<file path="config.mk">
export PLATFORM = asap7
export DESIGN_NAME = line_draw_engine
export DESIGN_NICKNAME = d
export VERILOG_FILES = /design/src/rtl/lde_pkg.sv /design/src/rtl/lde_setup.sv /design/src/rtl/line_draw_engine.sv
export SDC_FILE = /design/constraint.sdc
export NUM_CORES = 1
export LEC_CHECK = 0
export ABC_AREA = 1
export BUFFER_PORTS_ARGS = -buffer_cell BUFx2_ASAP7_75t_R
export CAP_MARGIN = 15
export CORE_UTILIZATION = 55
export CORNER = WC
export DETAILED_ROUTE_END_ITERATION = 6
export HOLD_SLACK_MARGIN = 5.0
export PLACE_DENSITY = 0.76
export RECOVER_POWER = 50
export SYNTH_ARGS = -nofsm -noshare
export SYNTH_HDL_FRONTEND = slang
export SYNTH_SLANG_ARGS = --single-unit
</file>
<file path="constraint.sdc">
# times in ps, capacitances in fF
create_clock -name CLOCK_50 -period 1570 [get_ports CLOCK_50]
set_input_delay 157 -clock CLOCK_50 [delete_from_list [all_inputs] [get_ports CLOCK_50]]
set_output_delay 157 -clock CLOCK_50 [all_outputs]
set_load 10 [all_outputs]
</file>
<file path="src/rtl/lde_pkg.sv">
// Shared FSM state type, default widths and helpers for line_draw_engine.
package lde_pkg;

    localparam int XW_DEF = 9;
    localparam int YW_DEF = 8;
    localparam int CW_DEF = 3;

    typedef enum logic [1:0] {
        IDLE,
        SETUP,
        DRAW,
        FINISH
    } state_t;

    function automatic int max_int(input int a, input int b);
        return (a > b) ? a : b;
    endfunction

endpackage

</file>
<file path="src/rtl/lde_setup.sv">
// Combinational Bresenham setup: folds the line into the shallow,
// left-to-right case and derives dx, dy and the minor-axis direction.
module lde_setup #(
    parameter int W = 9
) (
    input  logic [W-1:0] x0,
    input  logic [W-1:0] y0,
    input  logic [W-1:0] x1,
    input  logic [W-1:0] y1,
    output logic         steep,
    output logic [W-1:0] start_x,
    output logic [W-1:0] start_y,
    output logic [W-1:0] end_x,
    output logic [W-1:0] dx,
    output logic [W-1:0] dy,
    output logic         y_down
);

    logic [W-1:0] adx, ady;
    logic [W-1:0] a0, b0, a1, b1;
    logic [W-1:0] end_y;

    always_comb begin
        adx   = (x1 >= x0) ? x1 - x0 : x0 - x1;
        ady   = (y1 >= y0) ? y1 - y0 : y0 - y1;
        steep = ady > adx;

        // Major axis becomes "a", minor axis becomes "b".
        a0 = steep ? y0 : x0;
        b0 = steep ? x0 : y0;
        a1 = steep ? y1 : x1;
        b1 = steep ? x1 : y1;

        if (a0 > a1) begin
            start_x = a1;
            start_y = b1;
            end_x   = a0;
            end_y   = b0;
        end else begin
            start_x = a0;
            start_y = b0;
            end_x   = a1;
            end_y   = b1;
        end

        dx     = end_x - start_x;
        dy     = (end_y >= start_y) ? end_y - start_y : start_y - end_y;
        y_down = !(start_y < end_y);
    end

endmodule

</file>
<file path="src/rtl/line_draw_engine.sv">
// Bresenham line engine: IDLE -> SETUP -> DRAW -> FINISH, one pixel per accepted cycle.
// Optional macro LDE_PIXEL_READY_EN adds a pix_ready back-pressure input.
module line_draw_engine
    import lde_pkg::*;
#(
    parameter int XW = XW_DEF,
    parameter int YW = YW_DEF,
    parameter int CW = CW_DEF
) (
    input  logic          CLOCK_50,
    input  logic          Reset,
`ifdef LDE_PIXEL_READY_EN
    input  logic          pix_ready,
`endif
    input  logic          Go,
    input  logic [XW-1:0] X0,
    input  logic [XW-1:0] X1,
    input  logic [YW-1:0] Y0,
    input  logic [YW-1:0] Y1,
    input  logic [CW-1:0] Color,
    output logic          plot,
    output logic [XW-1:0] x,
    output logic [YW-1:0] y,
    output logic [CW-1:0] colour,
    output logic          busy,
    output logic          done
);

    localparam int W  = max_int(XW, YW);
    localparam int EW = W + 2;

    state_t               state;
    logic [W-1:0]         lx0, ly0, lx1, ly1;
    logic [W-1:0]         cx, cy, x_end, dx_r, dy_r;
    logic signed [EW-1:0] err;
    logic                 steep_r, y_down_r;

    logic                 s_steep, s_y_down;
    logic [W-1:0]         s_start_x, s_start_y, s_end_x, s_dx, s_dy;

    lde_setup #(.W(W)) u_setup (
        .x0      (lx0),
        .y0      (ly0),
        .x1      (lx1),
        .y1      (ly1),
        .steep   (s_steep),
        .start_x (s_start_x),
        .start_y (s_start_y),
        .end_x   (s_end_x),
        .dx      (s_dx),
        .dy      (s_dy),
        .y_down  (s_y_down)
    );

    logic accept;
`ifdef LDE_PIXEL_READY_EN
    assign accept = plot && pix_ready;
`else
    assign accept = plot;
`endif

    logic signed [EW-1:0] err_add, err_next;
    logic [W-1:0]         cx_next, cy_next;
    logic [W-1:0]         setup_px, setup_py, draw_px, draw_py;

    always_comb begin
        // NOTE: every always_comb output gets a default first so no path infers a latch.
        err_add  = err + $signed({2'b00, dy_r});
        err_next = err_add;
        cy_next  = cy;
        if (!err_add[EW-1] && (err_add != '0)) begin
            cy_next  = y_down_r ? cy - W'(1) : cy + W'(1);
            err_next = err_add - $signed({2'b00, dx_r});
        end
        cx_next = cx + W'(1);

        // Steep lines were drawn with axes swapped; swap back for the output.
        setup_px = s_steep ? s_start_y : s_start_x;
        setup_py = s_steep ? s_start_x : s_start_y;
        draw_px  = steep_r ? cy_next : cx_next;
        draw_py  = steep_r ? cx_next : cy_next;
    end

    always_ff @(posedge CLOCK_50 or negedge Reset) begin
        if (!Reset) begin
            // NOTE: datapath registers are reset too, so an aborted line leaves no stale state.
            state    <= IDLE;
            lx0      <= '0;
            ly0      <= '0;
            lx1      <= '0;
            ly1      <= '0;
            cx       <= '0;
            cy       <= '0;
            x_end    <= '0;
            dx_r     <= '0;
            dy_r     <= '0;
            err      <= '0;
            steep_r  <= 1'b0;
            y_down_r <= 1'b0;
            plot     <= 1'b0;
            x        <= '0;
            y        <= '0;
            colour   <= '0;
            busy     <= 1'b0;
            done     <= 1'b0;
        end else begin
            // NOTE: sequential state uses non-blocking assignments only.
            done <= 1'b0;
            unique case (state)
                IDLE: begin
                    if (Go) begin
                        lx0    <= W'(X0);
                        ly0    <= W'(Y0);
                        lx1    <= W'(X1);
                        ly1    <= W'(Y1);
                        colour <= Color;
                        busy   <= 1'b1;
                        state  <= SETUP;
                    end
                end
                SETUP: begin
                    cx       <= s_start_x;
                    cy       <= s_start_y;
                    x_end    <= s_end_x;
                    dx_r     <= s_dx;
                    dy_r     <= s_dy;
                    err      <= -$signed({2'b00, s_dx >> 1});
                    steep_r  <= s_steep;
                    y_down_r <= s_y_down;
                    x        <= setup_px[XW-1:0];
                    y        <= setup_py[YW-1:0];
                    plot     <= 1'b1;
                    state    <= DRAW;
                end
                DRAW: begin
                    if (accept) begin
                        if (cx == x_end) begin
                            plot  <= 1'b0;
                            busy  <= 1'b0;
                            done  <= 1'b1;
                            state <= FINISH;
                        end else begin
                            cx  <= cx_next;
                            cy  <= cy_next;
                            err <= err_next;
                            x   <= draw_px[XW-1:0];
                            y   <= draw_py[YW-1:0];
                        end
                    end
                end
                FINISH: begin
                    state <= IDLE;
                end
                default: begin
                    state <= IDLE;
                end
            endcase
        end
    end

endmodule

</file>
==> metrics.cfg <==
[status]
violations=slew limit
status=finished with violations

[clock_tree]
cts_root_buf=BUFx4
clk_pin_slew_ps=26
clock_path_buffers=2
cts.sinks=116
holdBufCountCts=0
tritoncts=built
cts_buffers=17
clkLatencyLatePin_ps=129
h-tree-depth=4

[critical_path]
path_max_fanout=29
arrival_ps=1618
rr_startpoint=ly1[2]
cp_top_family=compound AO/OA/AOI/OAI gates
crit_path_start_kind=register
required_ps=1656
cp_slowest_cell=DFFASRHQNx1
crit_path_frequent_cell=AOI21x1
worstRegToRegCells=36
r2r_slack_ps=38
worstSetupEndpointType=register
reg2reg_to=dy_r[3]
max_stage_delay_ps=141
criticalPathCategory=register to register
cp.buffers_inverters=7

[final_layout]
multi_input_area_um2=131
diodes=0
seqCellArea_um2=44.0
syn2layout_area_growth_pct=10.0
drive_above_1_share=0.235
n_fill_cell=1828
fin_nets=1885

[synthesis]
ys.flop_type=DFFASRHQNx1
yosysWarnings=1
async_reset_ff_frac=1.00
ys_seq_elements=116
avgSynthCellArea_um2=0.117
synthCells=1645
synth_cell_type_count=38
ys_seq_area_frac=0.229
synthesis.area_um2=192

[sta]
max_freq_mhz=653
worstMarginPinSlew_ps=493
finalWorstSetupSlack_ps=38.3
setup_violations=0
hold_viol=0
finalClockSkew_ps=10.9
slew_headroom=-0.540
timing.final.crit_share=0.976
report.final.slew_viol_count=194
period_needed_ps=1532

[place]
hpwl_um=3600
place_ws_ps=1.09
port-buffer-count=62
place.gp.congestion=0.630

[drt]
drt_wl_total_um=4430
drt_first_pass_iters=4
ant_nets=0
routed_via_density=7.33
drtIter0Drc=254
num_vias=14600
wire_per_inst_um=2.23
route.detailed.drc=0

[min_path]
hp-start=X1[1]
holdPathStages=2
hold_class=input port to register
hold_end=lx1[1]

[grt]
grt_pass1_vias=12700
gr-total-overflow=0
groute.usage.overall=0.124
grt_max_degree=75
grt_pass1_wl_um=6770

[die]
initial_core_util=0.561
dieWidth_um=20.7
io_pins=63
core_um2=342
die_height_um=20.7
dieArea_um2=427
num_rows=68

[job]
cap_violations=0

-- stage by stage --
step / instance area, µm² / cells / hold slack, ps / TNS, ps / util
detailed placement: 202 / 1925 / 82.6 / 0 / 0.592
floorplan: 197 / 1760 / 79.1 / 0 / -
global route: 211 / 1986 / 50.4 / -12.9 / 0.617
finish: 211 / 1986 / 56.6 / 0 / 0.617
CTS: 209 / 1957 / 56.4 / 0 / 0.610
global placement: 202 / 1925 / 81.6 / 0 / 0.592
-- how the worst max path moves through the flow --
| stage | from | to | slack (ps) | cells after the start |
|---|---|---|---|---|
| 6_report | ly1[2] | dy_r[3] | 38 | 36 |
| 5_1_grt | lx1[6] | dy_r[3] | -5 | 38 |
| 4_1_cts | ly0[3] | dy_r[1] | 0.7 | 34 |
| 3_5_place_dp | ly0[3] | dy_r[1] | 1 | 34 |
| 3_3_place_gp | ly0[3] | err[5] | 28 | 37 |
| 2_1_floorplan | lx0[4] | dy_r[3] | 197 | 34 |
-- cells in the final DEF (no fill, tap or decap), drive strengths merged --
master,n
NOR2,230
OR2,2
FA,8
AO32,1
MAJ,8
BUF,168
TIEHI,116
XOR2,92
AND2,37
INV,216
OR4,1
OAI22,10
AO221,2
XNOR2,27
AOI211,1
CKINVDC,4
NAND3,27
NOR3,4
OA211,1
AND5,2
AOI21,90
AO21,241
AOI22,12
DFFASRHQN,116
OA21,40
OR3,8
OA22,2
AND3,18
NAND2,219
AND4,1
OAI21,146
-- registers in the layout, summed over array words and instances (netlist names), 2 cells and up --
register  cells
colour        3
cx            9
cy            9
dx_r          9
dy_r          8
err          11
lx0           9
lx1           9
ly0           8
ly1           8
state         2
x             9
x_end         9
y             8
-- cell type report --
cell class | count | share of cell area
clock buffer | 20 | 0.0189
multi-input combinational | 1230 | 0.620
clock inverter | 12 | 0.0103
timing repair buffer | 148 | 0.0555
tie | 116 | 0.0240
tap | 136 | 0.0188
inverter | 208 | 0.0443
sequential | 116 | 0.208
-- cell families after synthesis --
logic type	Yosys count	share of synthesized area
and+or+nand+nor	549	0.271
AOI/OAI and AO/OA	546	0.297
buffers and inverters	298	0.0889
xor gates and xnor gates	119	0.0997
DFF	116	0.229
adders and majority gates	16	0.0140
other	1	0.000228
-- Yosys cell counts (all sizes together) (2+ instances only) --
cell | instances | area share
AND3 | 18 | 0.0082
BUF | 90 | 0.040
NOR3 | 4 | 0.0033
AOI22 | 12 | 0.0091
FA | 8 | 0.0085
AND5 | 2 | 0.0012
DFFASRHQN | 116 | 0.23
OAI21 | 146 | 0.089
NOR2 | 230 | 0.11
INV | 208 | 0.048
NAND2 | 219 | 0.11
OA21 | 40 | 0.021
AOI21 | 90 | 0.055
AND2 | 37 | 0.017
AO21 | 241 | 0.11
OAI22 | 10 | 0.0076
AO221 | 2 | 0.0015
NAND3 | 27 | 0.023
OR3 | 8 | 0.0036
XNOR2 | 27 | 0.023
MAJ | 8 | 0.0055
XOR2 | 92 | 0.077
OR2 | 2 | 0.00091
OA22 | 2 | 0.0015
-- per-layer routing --
metal | global-route usage | wire length (µm) | vias to the layer above
M3 | 0.273 | 2360 | 934
M7 | 0 | 0 | -
M1 | - | - | 5551
M4 | 0.0271 | 476 | 73
M6 | 0 | 0 | 0
M5 | 0.0196 | 70 | 0
M2 | 0.280 | 1520 | 8007
-- what timing repair did --
item,4_1_cts,5_1_grt
gates resized for setup,0,7
endpoints found under the setup margin,0,15
setup buffers,0,29
hold endpoints to repair,0,0
Power is left out: the tool's default activity adds up to more than one toggle a clock period on the data nets, which glitch-free logic cannot reach.
